**src/rtl/mult_div_unit.sv**
```systemverilog
// Multicycle signed MULT/DIV unit: radix-2 shift-add multiply and restoring divide on
// operand magnitudes, one iteration per clock, results held in HI/LO registers.
module mult_div_unit #(
  parameter int WIDTH = 32
) (
  input  logic             clk,
  input  logic             reset,
  input  logic             start,
  input  logic             op,
  input  logic [WIDTH-1:0] a,
  input  logic [WIDTH-1:0] b,
  output logic [WIDTH-1:0] hi,
  output logic [WIDTH-1:0] lo,
  output logic             busy,
  output logic             done,
  output logic             div_zero
);

  localparam int CW = (WIDTH > 1) ? $clog2(WIDTH) : 1;

  typedef enum logic [1:0] {IDLE, RUN, FINISH} state_t;

  state_t               state, state_nxt;
  logic [CW-1:0]        counter;
  logic                 op_r, sa, sb, dz;
  logic [WIDTH-1:0]     mcand, acc_hi, acc_lo;
  logic [WIDTH-1:0]     mag_a, mag_b;
  logic [WIDTH:0]       mul_sum, rem_sh, trial;
  logic                 div_ge;
  logic [2*WIDTH-1:0]   prod_neg;

  always_ff @(posedge clk) begin
    if (!reset) state <= IDLE;
    else        state <= state_nxt;
  end

  always_comb begin
    state_nxt = state;
    case (state)
      IDLE:    if (start) state_nxt = (op && (b == '0)) ? FINISH : RUN;
      RUN:     if (counter == '0) state_nxt = FINISH;
      FINISH:  state_nxt = IDLE;
      default: state_nxt = IDLE;
    endcase
  end

  // rem < |b| <= 2^(WIDTH-1), so the shifted remainder fits and trial[WIDTH] is the borrow.
  always_comb begin
    mag_a    = a[WIDTH-1] ? -a : a;
    mag_b    = b[WIDTH-1] ? -b : b;
    mul_sum  = {1'b0, acc_hi} + (acc_lo[0] ? {1'b0, mcand} : '0);
    rem_sh   = {acc_hi, acc_lo[WIDTH-1]};
    trial    = rem_sh - {1'b0, mcand};
    div_ge   = ~trial[WIDTH];
    prod_neg = -{acc_hi, acc_lo};
  end

  assign busy = (state != IDLE);

  always_ff @(posedge clk) begin
    if (!reset) begin
      counter  <= '0;
      op_r     <= 1'b0;
      sa       <= 1'b0;
      sb       <= 1'b0;
      dz       <= 1'b0;
      mcand    <= '0;
      acc_hi   <= '0;
      acc_lo   <= '0;
      hi       <= '0;
      lo       <= '0;
      done     <= 1'b0;
      div_zero <= 1'b0;
    end else begin
      done     <= 1'b0;
      div_zero <= 1'b0;
      case (state)
        IDLE: if (start) begin
          op_r    <= op;
          sa      <= a[WIDTH-1];
          sb      <= b[WIDTH-1];
          dz      <= op && (b == '0);
          acc_hi  <= '0;
          counter <= CW'(WIDTH - 1);
          // MULT: multiplicand |a|, multiplier |b| in LO. DIV: divisor |b|, dividend |a| in LO.
          mcand   <= op ? mag_b : mag_a;
          acc_lo  <= op ? mag_a : mag_b;
        end
        RUN: begin
          if (op_r) begin
            acc_hi <= div_ge ? trial[WIDTH-1:0] : rem_sh[WIDTH-1:0];
            acc_lo <= {acc_lo[WIDTH-2:0], div_ge};
          end else begin
            acc_hi <= mul_sum[WIDTH:1];
            acc_lo <= {mul_sum[0], acc_lo[WIDTH-1:1]};
          end
          if (counter != '0) counter <= counter - CW'(1);
        end
        FINISH: begin
          done <= 1'b1;
          if (dz) begin
            div_zero <= 1'b1;
          end else if (op_r) begin
            lo <= (sa ^ sb) ? -acc_lo : acc_lo;
            hi <= sa ? -acc_hi : acc_hi;
          end else begin
            {hi, lo} <= (sa ^ sb) ? prod_neg : {acc_hi, acc_lo};
          end
        end
        default: ;
      endcase
    end
  end

endmodule
```
**config.mk**
```make
export PLATFORM = ihp-sg13g2
export DESIGN_NAME = mult_div_unit
export DESIGN_NICKNAME = d
export VERILOG_FILES = /design/src/rtl/mult_div_unit.sv
export SDC_FILE = /design/constraint.sdc
export NUM_CORES = 1
export LEC_CHECK = 0
export BUFFER_PORTS_ARGS = -buffer_cell sg13g2_buf_2
export CORE_MARGIN = 25
export CORE_UTILIZATION = 63
export DETAILED_ROUTE_END_ITERATION = 10
export GPL_ROUTABILITY_DRIVEN = 0
export PLACE_DENSITY = 0.84
export SLEW_MARGIN = 20
export SYNTH_ARGS = -nofsm -noshare
export SYNTH_HDL_FRONTEND = slang
export SYNTH_SLANG_ARGS = --single-unit
```
**constraint.sdc**
```tcl
create_clock -name clk -period 3.5 [get_ports clk]
set_input_delay 0.525 -clock clk [delete_from_list [all_inputs] [get_ports clk]]
set_output_delay 0.525 -clock clk [all_outputs]
set_load 0.02 [all_outputs]
```
# Yosys cells after proc, flatten, opt, wreduce, memory -nomap -nowiden
# Cells that the tools add are included.
dict set report op_classes {
  n_eq_ne 5
  bitwise 3
  addsub 8
  muxes 26
  reduce_logical 13
}
# cell count
set op_table {}
lappend op_table {{32-bit 2-to-1 mux} 14}
lappend op_table {{32-bit negator} 4}
lappend op_table {{32-bit case mux with 2 select lines} 2}
lappend op_table {{64-bit 2-to-1 mux} 1}
lappend op_table {{64-bit negator} 1}
lappend op_table {{32-bit by 32-bit adder with 33-bit output} 1}
lappend op_table {{33-bit by 32-bit subtractor with 33-bit output} 1}
lappend op_table {{32-bit zero test} 1}
lappend op_table {{5-bit 2-to-1 mux} 2}
lappend op_table {{5-bit case mux with 2 select lines} 1}
lappend op_table {{2-bit AND reduction} 5}
lappend op_table {{2-bit 2-to-1 mux} 3}
lappend op_table {{2-bit inequality test (second input constant)} 3}
lappend op_table {{5-bit zero test} 1}
lappend op_table {{5-bit nonzero test} 1}
lappend op_table {{5-bit by 1-bit subtractor with 5-bit output (second input constant)} 1}
lappend op_table {{2-bit case mux with 2 select lines} 1}
lappend op_table {{2-bit nonzero test} 2}
lappend op_table {{3-bit AND reduction} 1}
lappend op_table {{2-bit by 1-bit equality test with 1-bit output (second input constant)} 1}
lappend op_table {{2-bit equality test (second input constant)} 1}
lappend op_table {{2-bit zero test} 1}
lappend op_table {{1-bit 2-to-1 mux} 2}
lappend op_table {{1-bit inverter} 2}
lappend op_table {{other kinds (2)} 2}
dict set report word_totals {
  word_cells 68
  in_bits 68
  reg_bits 173
  out_inout_bits 67
}

# Longest topological paths before layout
# Gate-level depths: netlist of the first run.
dict set report depth {
  ltp_word 5
  mapped_depth 20
  ltp_nobuf 13
}

# Worst setup path before layout of the first run
# No wires, ideal clock.
dict set report synth_timing {
  path_kind {in2reg}
  from {input a[0]}
  to {register acc_lo[30]}
  path_buffers 5
  required_ps 3380
  setup_slack_ps 994
  arrival_time_ps 2386
  stages 18
  setup_ps 120
  cell_sequence {buf_2 -> or4_1 -> buf_2 -> nor4_2 -> nand4_1 -> buf_2 -> nor4_2 -> nand3b_1 -> buf_1 -> or3_1 -> buf_1 -> nor3_2 -> nor2b_1 -> nor2b_1 -> xnor2_1 -> a21oi_1 -> o21ai_1 -> nand2_1}
}
dict set report synth_via {
  elab_chain_len 5
}
# element line
set synth_lines {}
lappend synth_lines {{start: declaration} 10} ;# input logic [WIDTH-1:0] a,
lappend synth_lines {{32-bit negator} 49} ;# mag_a = a[WIDTH-1] ? -a : a;
lappend synth_lines {{32-bit 2-to-1 mux} 49}
lappend synth_lines {{32-bit 2-to-1 mux} 87} ;# acc_lo <= op ? mag_a : mag_b;
lappend synth_lines {{32-bit 2-to-1 mux} 78} ;# IDLE: if (start) begin
lappend synth_lines {{32-bit case mux with 2 select lines} 77} ;# case (state)
lappend synth_lines {{end signal: assignment} 87}
lappend synth_lines {{end signal: assignment} 92} ;# acc_lo <= {acc_lo[WIDTH-2:0], div_ge};
lappend synth_lines {{end signal: assignment} 95} ;# acc_lo <= {mul_sum[0], acc_lo[WIDTH-1:1]};
lappend synth_lines {{end: declaration} 26} ;# logic [WIDTH-1:0] mcand, acc_hi, acc_lo;
# No other way between the ends. The select of a mux whose other input is x is not followed.
# A chain may end at the register's enable or synchronous reset.

# Worst setup path in the final report of the first run
dict set report layout_timing {
  from {register mcand[3]}
  to {register acc_hi[2]}
}
dict set report layout_via {
  elab_chain_len 4
  elab_cells_between_ends 6
  classes_between {2 x add/sub; 4 x mux}
}
# element line
set layout_lines {}
lappend layout_lines {{start: declaration} 26}
lappend layout_lines {{start signal: assignment} 86} ;# mcand <= op ? mag_b : mag_a;
lappend layout_lines {{33-bit by 32-bit subtractor with 33-bit output or 32-bit 2-to-1 mux (tied branches)} {53, 51}}
lappend layout_lines {{32-bit 2-to-1 mux or 32-bit by 32-bit adder with 33-bit output (tied branches)} {91, 51}}
lappend layout_lines {{32-bit 2-to-1 mux *} 90} ;# if (op_r) begin
lappend layout_lines {{32-bit case mux with 2 select lines *} 77}
lappend layout_lines {{end signal: assignment} 91} ;# acc_hi <= div_ge ? trial[WIDTH-1:0] : rem_sh[WIDTH-1:0];
lappend layout_lines {{end signal: assignment} 94} ;# acc_hi <= mul_sum[WIDTH:1];
lappend layout_lines {{end: declaration} 26}
# Every way passes the cells marked *; elsewhere a longest branch is shown, timed or not.

==> reports/qor.csv, run 1 <==
stage,metric,value,unit
global_routing,number of global-route vias before repair,16010,
sta,RSZ-0062 raised after global routing,no,
min_path,WHS Path Cells,2,
sta,slew of the pin with the lowest slew margin,509.0,ps
floorplan,Core Region,0.04532,mm²
finish,final layout net count,2657,
min_path,Hold EP,hi[15]$_SDFFE_PN0P_,
clocking,CTS Buf Count,49,
setup_path,Worst Path Required,3730,ps
pwr,Peak supply drop,3.693,mV
sta,Final setup viols,0,
global_routing,GRT Util Overall,13.53,%
pwr,Pwr Density,195.2,mW/mm²
outcome,failing checks,max-fanout violations,
sta,Rel. slew slack,79.70,%
clocking,Resized cells post-CTS,0,
placement,hpwl dp,58.87,mm
pwr,Lkg Pwr,1003,nW
synth,Synth Flop Type,dfrbpq_1,
routing,vias per cell,6.622,
routing,Metal4 wire length,7.999,mm
routing,First-pass DRT Iterations,5,
finish,antenna cells,0,
sta,achievable clock frequency,326.1,MHz
synth,cell count after synthesis,2306,
floorplan,Site Rows,56,
sta,Setup TNS,0,ps
setup_path,Worst R2R Start,mcand[3]$_SDFFE_PN0P_,
setup_path,CP Capture Type,flip-flop,
floorplan,IO Pins,135,
floorplan,tapcells inserted,0,
min_path,min-delay worst type,reg -> reg,
global_routing,initial antenna violation count,0,
floorplan,overall die width,264.5,µm
clocking,H-tree levels,5,
routing,final routed DRC violation total,0,
sta,Max Slew Vio Count,0,
sta,hold_ws,291.3,ps
routing,Initial DRC Count,1775,
setup_path,CP Launch Type,flip-flop,
routing,final wirelength,73.11,mm
clocking,clk root buf,buf_8,
sta,final setup skew,22.25,ps
finish,Layout area overhead,10.76,%
sta,max-fanout violation count,1,
synth,Synth warnings,1,
routing,Routed Metal2 length,35.29,mm
min_path,min-delay src,hi[15]$_SDFFE_PN0P_,
clocking,TritonCTS clock tree,built,
clocking,CTS clock-pin slew for the worst setup and hold paths,30,ps
clocking,clock latency on the worst-skew pair,390,ps
global_routing,global-route wire length before repair,111.0,mm
finish,final non-filler cell total,2600,
routing,antenna-violating nets left,0,
outcome,status,"complete, but fails checks",
clocking,Clock Sinks,173,
setup_path,"Critical Path, Cell by Cell",buf_1 -> inv_1 -> a22oi_1 -> a21oi_1 -> a21o_1 -> a221oi_1 -> or3_1 -> and3_1 -> a221oi_1 -> o21ai_1 -> and2_1 -> buf_1 -> nand3_1 -> xor2_1 -> o21ai_1,
setup_path,FF-to-FF End,acc_hi[2]$_SDFFE_PN0P_,
sta,min cycle time layout,3066,ps
job,Max Cap Violations,0,
setup_path,CP Class,reg -> reg,
finish,most frequent cells in the layout,"nor2_1 (269), nand2_1 (260), o21ai_1 (233)",
routing,Vias,17220,
finish,share of layout cells above drive strength 1,8.000,%
routing,DR WL/cell,28.12,µm
clocking,hold_buf cts,0,
floorplan,die area,0.06998,mm²
finish,"commonest non-fill, non-tap cell in the layout",nor2_1,
sta,final hold violations,0,
setup_path,Critical Path Max Stage Delay,420,ps
setup_path,"Max FO, Critical Path",8,
synth,"Avg Cell Area, Syn",12.57,µm²
floorplan,initial core utilization,63.99,%
routing,Metal3 Wirelength,29.61,mm
synth,"Seq/Total Area, Yosys",29.23,%
global_routing,GR Overflow Total,0,
setup_path,"Arr. time, crit path",3300,ps
placement,placed cells,2538,
setup_path,r2r setup slk,430,ps
global_routing,largest net degree at the start of global routing,17,
floorplan,Die Ht,264.5,µm
synth,Synth cell types,38,
setup_path,Worst path slowest cell,a221oi_1,
clocking,Clock Path Buffers,3,
setup_path,r2r worst-path depth,15,
sta,final period utilization,87.61,%
synth,Synth Register Bits,173,
synth,Synth Cell Area,0.02900,mm²
clocking,Post-CTS Setup Inserts,0,
placement,port buffer count,134,
==> where the power goes <==
part | switching [mW] | internal, mW
clock network | 0.710 | 1.37
registers | 0.104 | 2.84
logic | 0.787 | 0.460
total | 1.60 | 4.67
==> worst max-delay path by stage <==
| stage | slack (ps) | start | end |
|---|---|---|---|
| after detailed placement | 580 | mcand[3]$_SDFFE_PN0P_ | acc_hi[2]$_SDFFE_PN0P_ |
| after global placement | 730 | b[0] | mcand[30]$_SDFFE_PN0P_ |
| after CTS | 540 | mcand[3]$_SDFFE_PN0P_ | acc_hi[2]$_SDFFE_PN0P_ |
| after global routing | 260 | mcand[16]$_SDFFE_PN0P_ | acc_hi[2]$_SDFFE_PN0P_ |
| final | 430 | mcand[3]$_SDFFE_PN0P_ | acc_hi[2]$_SDFFE_PN0P_ |
| after floorplan | 990 | a[0] | acc_lo[30]$_SDFFE_PN0P_ |
==> critical path: cells and delay by family, from the launching register on <==
kind            cells  cell delay [ps]
buf+inv             3              580
xor+xnor            1              120
compound gates      7             1210
flops               1              220
simple gates        4              810
==> per-stage QoR <==
step / setup slack (ps) / utilization (%) / power [mW] / instance area [µm²]
finish: 433.7 / 70.87 / 6.268 / 32110
global route: 262.9 / 70.87 / 6.492 / 32110
CTS: 539.9 / 70.87 / 6.238 / 32110
detailed placement: 584.5 / 67.39 / 4.169 / 30540
global placement: 726.6 / 67.39 / 4.132 / 30540
floorplan: 993.6 / - / 3.866 / 30240
==> Yosys cell counts (5+ instances only) <==
cell,count,share of area [%]
or4_1,5,0.25
or3_1,14,0.61
a221oi_1,26,1.3
nand4_1,21,0.79
and2_1,33,1.0
xor2_1,85,4.3
a21oi_1,192,6.0
nor4_2,7,0.53
inv_1,79,1.5
nor2_1,269,6.7
nor2b_1,46,1.4
a21o_1,19,0.83
buf_1,191,4.8
and4_1,12,0.60
mux2_1,44,2.8
dfrbpq_1,173,29
nand2b_1,50,1.6
a21oi_2,7,0.35
nand2_1,260,6.5
and3_1,10,0.44
buf_2,60,1.9
buf_4,20,1.0
nor4_1,23,0.86
nand3_1,56,1.8
o21ai_1,233,7.3
xnor2_1,163,8.2
or2_1,21,0.66
nor3_1,94,2.9
buf_8,8,0.65
a22oi_1,65,2.4
nand3b_1,9,0.39
==> layer usage <==
layer | GRT usage [%] | vias up | part of all wire, %
Metal1 | - | 8225 | -
Metal2 | 34.59 | 7832 | 48
Metal3 | 19.42 | 1127 | 41
Metal4 | 1.929 | 33 | 11
Metal5 | 0 | - | 0.28
==> logic make-up after synthesis <==
group	Yosys count	synth area share [%]
simple gates	940	27.57
compound gates	542	18.21
buf+inv	358	9.794
xor+xnor	248	12.42
flops	173	29.23
mux	44	2.754
other cells	1	0.02503
==> flip-flops by register name (all words and copies together), names as in the netlist <==
| name | flops |
|---|---|
| lo | 32 |
| counter | 5 |
| op_r | 1 |
| done | 1 |
| div_zero | 1 |
| mcand | 32 |
| acc_lo | 32 |
| sa | 1 |
| hi | 32 |
| sb | 1 |
| state | 2 |
| dz | 1 |
| acc_hi | 32 |
==> area by class of cell <==
cell class                 instances  area [µm²]
fill                            2212       13200
multi-input combinational       1774       17670
tie                              173        1256
sequential                       173        8475
inverter                          79       430.0
clock buffer                      49        1504
clock inverter                    13       70.76
timing repair buffer             339        2705
No activity file was read; power rests on OpenSTA's default activity.
==> run 2, diff against run 1 <==
CORE_UTILIZATION = 39   (was 63)
CTS_BUF_LIST = sg13g2_buf_8 sg13g2_buf_16   (was not set)
PLACE_DENSITY = not set   (was 0.84)
SKIP_LAST_GASP = 1   (was not set)
==> reports/qor.csv, run 2 (synthesis results as in run 1) <==
stage,metric,value,unit
finish,share of layout cells above drive strength 1,8.139,%
global_routing,largest net degree at the start of global routing,17,
sta,max-fanout violation count,1,
clocking,TritonCTS clock tree,built,
pwr,Comb pwr share,20.1,%
sta,Rel. slew slack,78.12,%
pwr,Peak supply drop,11.54,mV
setup_path,"Arr. time, crit path",3110,ps
routing,Vias,16670,
finish,"commonest non-fill, non-tap cell in the layout",nor2_1,
clocking,hold_buf cts,0,
finish,register area,0.008475,mm²
floorplan,die area,0.1041,mm²
pwr,clock share of power,33.1,%
placement,hpwl dp,62.53,mm
floorplan,Core Region,0.07304,mm²
setup_path,"Max FO, Critical Path",7,
routing,First-pass DRT Iterations,5,
floorplan,initial core utilization,39.70,%
sta,RSZ-0062 raised after global routing,no,
sta,Final setup viols,0,
sta,Max Slew Vio Count,0,
pwr,Flop pwr share,46.9,%
sta,final hold violations,0,
placement,placed cells,2555,
setup_path,CP Launch Type,flip-flop,
finish,Fillers,4645,
setup_path,Worst Path Required,3760,ps
finish,area occupied by multi-input gates,0.01767,mm²
floorplan,tapcells inserted,0,
routing,DR WL/cell,28.83,µm
finish,Layout area overhead,11.23,%
pwr,Switching Share,25.50,%
floorplan,overall die width,322.7,µm
finish,final layout net count,2674,
sta,final worst slack,657.7,ps
finish,most frequent cells in the layout,"nor2_1 (269), nand2_1 (260), o21ai_1 (233)",
outcome,failing checks,max-fanout violations,
routing,Initial DRC Count,1097,
floorplan,IO Pins,135,
clocking,Clock Path Buffers,3,
sta,final period utilization,81.21,%
routing,final routed DRC violation total,0,
global_routing,GRT Util Overall,9.407,%
min_path,min-delay worst type,reg -> reg,
placement,worst slack at placement,588.6,ps
routing,antenna-violating nets left,0,
pwr,Lkg Pwr,2665,nW
clocking,clock latency on the worst-skew pair,380,ps
routing,final wirelength,75.45,mm
setup_path,r2r setup slk,660,ps
pwr,Total Power,6.277,mW
sta,final setup skew,10.95,ps
finish,antenna cells,0,
clocking,CTS clock-pin slew for the worst setup and hold paths,40,ps
outcome,status,"complete, but fails checks",
routing,vias per cell,6.368,
sta,achievable clock frequency,351.8,MHz
clocking,H-tree levels,5,
sta,min cycle time layout,2842,ps
clocking,Resized cells post-CTS,0,
global_routing,initial antenna violation count,0,
setup_path,CP Capture Type,flip-flop,
pwr,Pwr Density,194.6,mW/mm²
finish,final non-filler cell total,2617,
sta,Setup TNS,0,ps
setup_path,CP Class,reg -> reg,
placement,port buffer count,134,
pwr,Cell Int Power,4.674,mW
global_routing,number of global-route vias before repair,16050,
clocking,clk root buf,buf_8,
pwr,Psw,1.601,mW
sta,slew of the pin with the lowest slew margin,548.5,ps
clocking,CTS Buf Count,49,
global_routing,global-route wire length before repair,113.8,mm
floorplan,Site Rows,71,
clocking,Clock Sinks,173,
floorplan,Die Ht,322.7,µm
global_routing,GR Overflow Total,0,
job,Max Cap Violations,0,
clocking,Post-CTS Setup Inserts,0,
-- run 2: cell count changes in the layout (fill, tap and decap cells not counted) --
cell	change
buf_4	+1
buf_1	+12
buf_2	+4
-- run 2: area by class of cell --
cell class / instances / share of cell area (%)
inverter: 79 / 1.333
tie: 173 / 3.893
timing repair buffer: 356 / 8.815
sequential: 173 / 26.28
clock inverter: 13 / 0.2194
multi-input combinational: 1774 / 54.80
clock buffer: 49 / 4.664
-- run 2: worst max-delay path, cell delays in order (launching register included) --
cell and delay, ps:
dfrbpq_1 190, buf_1 140, or2_1 130, a221oi_1 220, a221oi_1 110, or3_1 200
a221oi_1 380, o21ai_1 280, o21ai_1 150, nand4_1 250, nor2_1 210, nor2b_1 80
a221oi_1 190, xnor2_1 130, o21ai_1 70
-- run 2: power by group through the flow --
stage          combinational [mW]  clock [mW]  sequential [mW]
2_1_floorplan               0.967           0             2.90
3_3_place_gp                 1.23           0             2.96
3_5_place_dp                 1.24           0             2.97
4_1_cts                      1.25        2.10             2.94
5_1_grt                      1.39        2.19             2.95
6_report                     1.26        2.07             2.94
-- run 2: worst paths after layout --
path	start	end	cells after the start
min reg2reg	hi[29]$_SDFFE_PN0P_	hi[29]$_SDFFE_PN0P_	2
min	hi[29]$_SDFFE_PN0P_	hi[29]$_SDFFE_PN0P_	2
max	mcand[1]$_SDFFE_PN0P_	acc_hi[30]$_SDFFE_PN0P_	14
max reg2reg	mcand[1]$_SDFFE_PN0P_	acc_hi[30]$_SDFFE_PN0P_	14
-- run 2: per-stage QoR --
stage	util [%]	hold slack [ps]	cell area, µm²
2_1_floorplan	-	275.4	30240
3_3_place_gp	42.00	286.1	30680
3_5_place_dp	42.00	288.2	30680
4_1_cts	44.16	294.1	32250
5_1_grt	44.16	308.2	32250
6_report	44.16	292.2	32250
-- run 2: per-layer routing --
layer	track usage, %	wire (µm)	up-vias
Metal3	13.94	31150	704
Metal5	0	132	-
Metal2	24.18	39000	7672
Metal1	-	-	8272
Metal4	0.5941	5163	18
==> run 3, diff against run 2 <==
clock period = 2.47 ns   (was 3.5 ns; I/O delays follow)
==> reports/qor.csv, run 3 (synthesis results as in run 1) <==
stage,metric,value,unit
sta,Final setup viols,0,
clocking,clock latency on the worst-skew pair,390,ps
clocking,H-tree levels,5,
sta,final setup skew,13.09,ps
finish,final non-filler cell total,2775,
pwr,Flop pwr share,45.9,%
floorplan,die area,0.1041,mm²
setup_path,"Arr. time, crit path",2680,ps
finish,Layout area overhead,17.50,%
global_routing,GR Overflow Total,0,
pwr,Pwr Density,266.6,mW/mm²
floorplan,Site Rows,71,
setup_path,"Max FO, Critical Path",7,
floorplan,Die Ht,322.7,µm
clocking,Clock Path Buffers,3,
setup_path,Worst Path Required,2710,ps
routing,First-pass DRT Iterations,5,
clocking,Clock Sinks,173,
pwr,Comb pwr share,21.5,%
sta,achievable clock frequency,409.7,MHz
job,Max Cap Violations,0,
pwr,Peak supply drop,5.841,mV
floorplan,initial core utilization,39.70,%
placement,port buffer count,134,
clocking,clk root buf,buf_8,
outcome,failing checks,max-fanout violations,
global_routing,global-route wire length before repair,117.5,mm
global_routing,number of global-route vias before repair,16450,
floorplan,IO Pins,135,
finish,antenna cells,0,
finish,post-layout util,46.64,%
pwr,clock share of power,32.6,%
clocking,CTS Buf Count,49,
sta,Max Slew Vio Count,0,
sta,final period utilization,98.81,%
pwr,Switching Share,25.78,%
finish,"commonest non-fill, non-tap cell in the layout",buf_1,
sta,slew of the pin with the lowest slew margin,570.0,ps
pwr,Lkg Pwr,2581,nW
min_path,min-delay worst type,reg -> reg,
floorplan,tapcells inserted,0,
setup_path,CP Launch Type,flip-flop,
clocking,TritonCTS clock tree,built,
routing,final wirelength,78.80,mm
global_routing,largest net degree at the start of global routing,17,
setup_path,Worst R2R Start,acc_lo[0]$_SDFFE_PN0P_,
setup_path,r2r setup slk,30,ps
sta,Setup TNS,0,ps
pwr,Psw,2.342,mW
outcome,status,"complete, but fails checks",
sta,Rel. slew slack,77.27,%
finish,final layout net count,2832,
finish,share of layout cells above drive strength 1,11.06,%
sta,RSZ-0062 raised after global routing,yes,
routing,final routed DRC violation total,0,
routing,DR WL/cell,28.40,µm
floorplan,overall die width,322.7,µm
sta,final hold violations,0,
global_routing,GRT Util Overall,9.713,%
sta,hold_ws,292.4,ps
setup_path,FF-to-FF End,acc_hi[30]$_SDFFE_PN0P_,
finish,most frequent cells in the layout,"buf_1 (312), nor2_1 (266), nand2_1 (259)",
finish,Fillers,4561,
min_path,min-delay src,hi[9]$_SDFFE_PN0P_,
min_path,Hold EP,hi[9]$_SDFFE_PN0P_,
setup_path,r2r worst-path depth,19,
clocking,CTS clock-pin slew for the worst setup and hold paths,30,ps
global_routing,initial antenna violation count,0,
routing,antenna-violating nets left,0,
placement,placed cells,2686,
setup_path,CP Capture Type,flip-flop,
sta,min cycle time layout,2441,ps
pwr,Cell Int Power,6.739,mW
setup_path,CP Class,reg -> reg,
routing,vias per cell,6.261,
routing,Vias,17380,
floorplan,Core Region,0.07304,mm²
sta,max-fanout violation count,1,
pwr,Total Power,9.084,mW
placement,hpwl dp,64.79,mm
min_path,WHS Path Cells,2,
routing,Initial DRC Count,1257,
[run 3: cell types whose count changed in the layout (fill, tap and decap cells not counted), sizes merged]
cell	delta
buf	+158
[run 3: how the worst max path moves through the flow]
stage                                start                 endpoint
floorplan           acc_lo[0]$_SDFFE_PN0P_      hi[23]$_SDFFE_PN0P_
global placement    acc_hi[1]$_SDFFE_PN0P_  acc_hi[30]$_SDFFE_PN0P_
detailed placement  acc_hi[1]$_SDFFE_PN0P_  acc_hi[30]$_SDFFE_PN0P_
CTS                 acc_lo[0]$_SDFFE_PN0P_  acc_hi[31]$_SDFFE_PN0P_
global route        acc_hi[1]$_SDFFE_PN0P_  acc_hi[21]$_SDFFE_PN0P_
finish              acc_lo[0]$_SDFFE_PN0P_  acc_hi[30]$_SDFFE_PN0P_
[run 3: power by group through the flow]
stage          logic, mW  registers, mW  clock network (mW)
2_1_floorplan       1.37           4.11                   0
3_3_place_gp        1.83           4.19                   0
3_5_place_dp        1.85           4.20                   0
4_1_cts             1.86           4.16                2.97
5_1_grt             2.14           4.18                3.10
6_report            1.95           4.17                2.97
[run 3: timing repair]
| item | in CTS | in global routing |
|---|---|---|
| setup buffers | 2 | 26 |
| cloned | 0 | 0 |
| hold buffers | 0 | 0 |
| setup endpoints to repair | 7 | 59 |
| resized for setup | 3 | 54 |
| pin swaps | 6 | 56 |
[run 3: metal layers]
layer | track usage, % | up-vias | routed length, µm
Metal1 | - | 8589 | -
Metal2 | 25.22 | 7978 | 41080
Metal3 | 14.23 | 802 | 32080
Metal4 | 0.5573 | 6 | 5590
Metal5 | 0 | - | 52
[run 3: layout make-up]
cell class	instances	area (µm²)	area share, %
Clock buffer	49	1504	4.415
Clock inverter	13	70.76	0.2077
Inverter	79	430.0	1.262
Multi-Input combinational cell	1774	17870	52.44
Sequential cell	173	8486	24.91
Tie cell	173	1256	3.685
Timing Repair Buffer	514	4456	13.08
[run 3: critical path, stage by stage, from the launching register on]
cell,delay (ps)
dfrbpq_2,200
buf_8,90
buf_16,80
buf_16,70
a21oi_2,20
or4_1,250
nor3_2,120
and4_1,150
a221oi_1,70
buf_2,120
o21ai_1,160
buf_2,160
nor3_2,60
nor3_2,210
buf_1,120
o21ai_1,60
a21oi_1,90
a221oi_1,60
xnor2_1,130
o21ai_1,80
[run 3: stage by stage]
step                setup WS [ps]  cell area, µm²
floorplan                   9.967           30240
global placement           -66.69           31880
detailed placement         -111.5           31880
CTS                        -1.945           33490
global route               -139.0           34070
finish                      29.44           34070
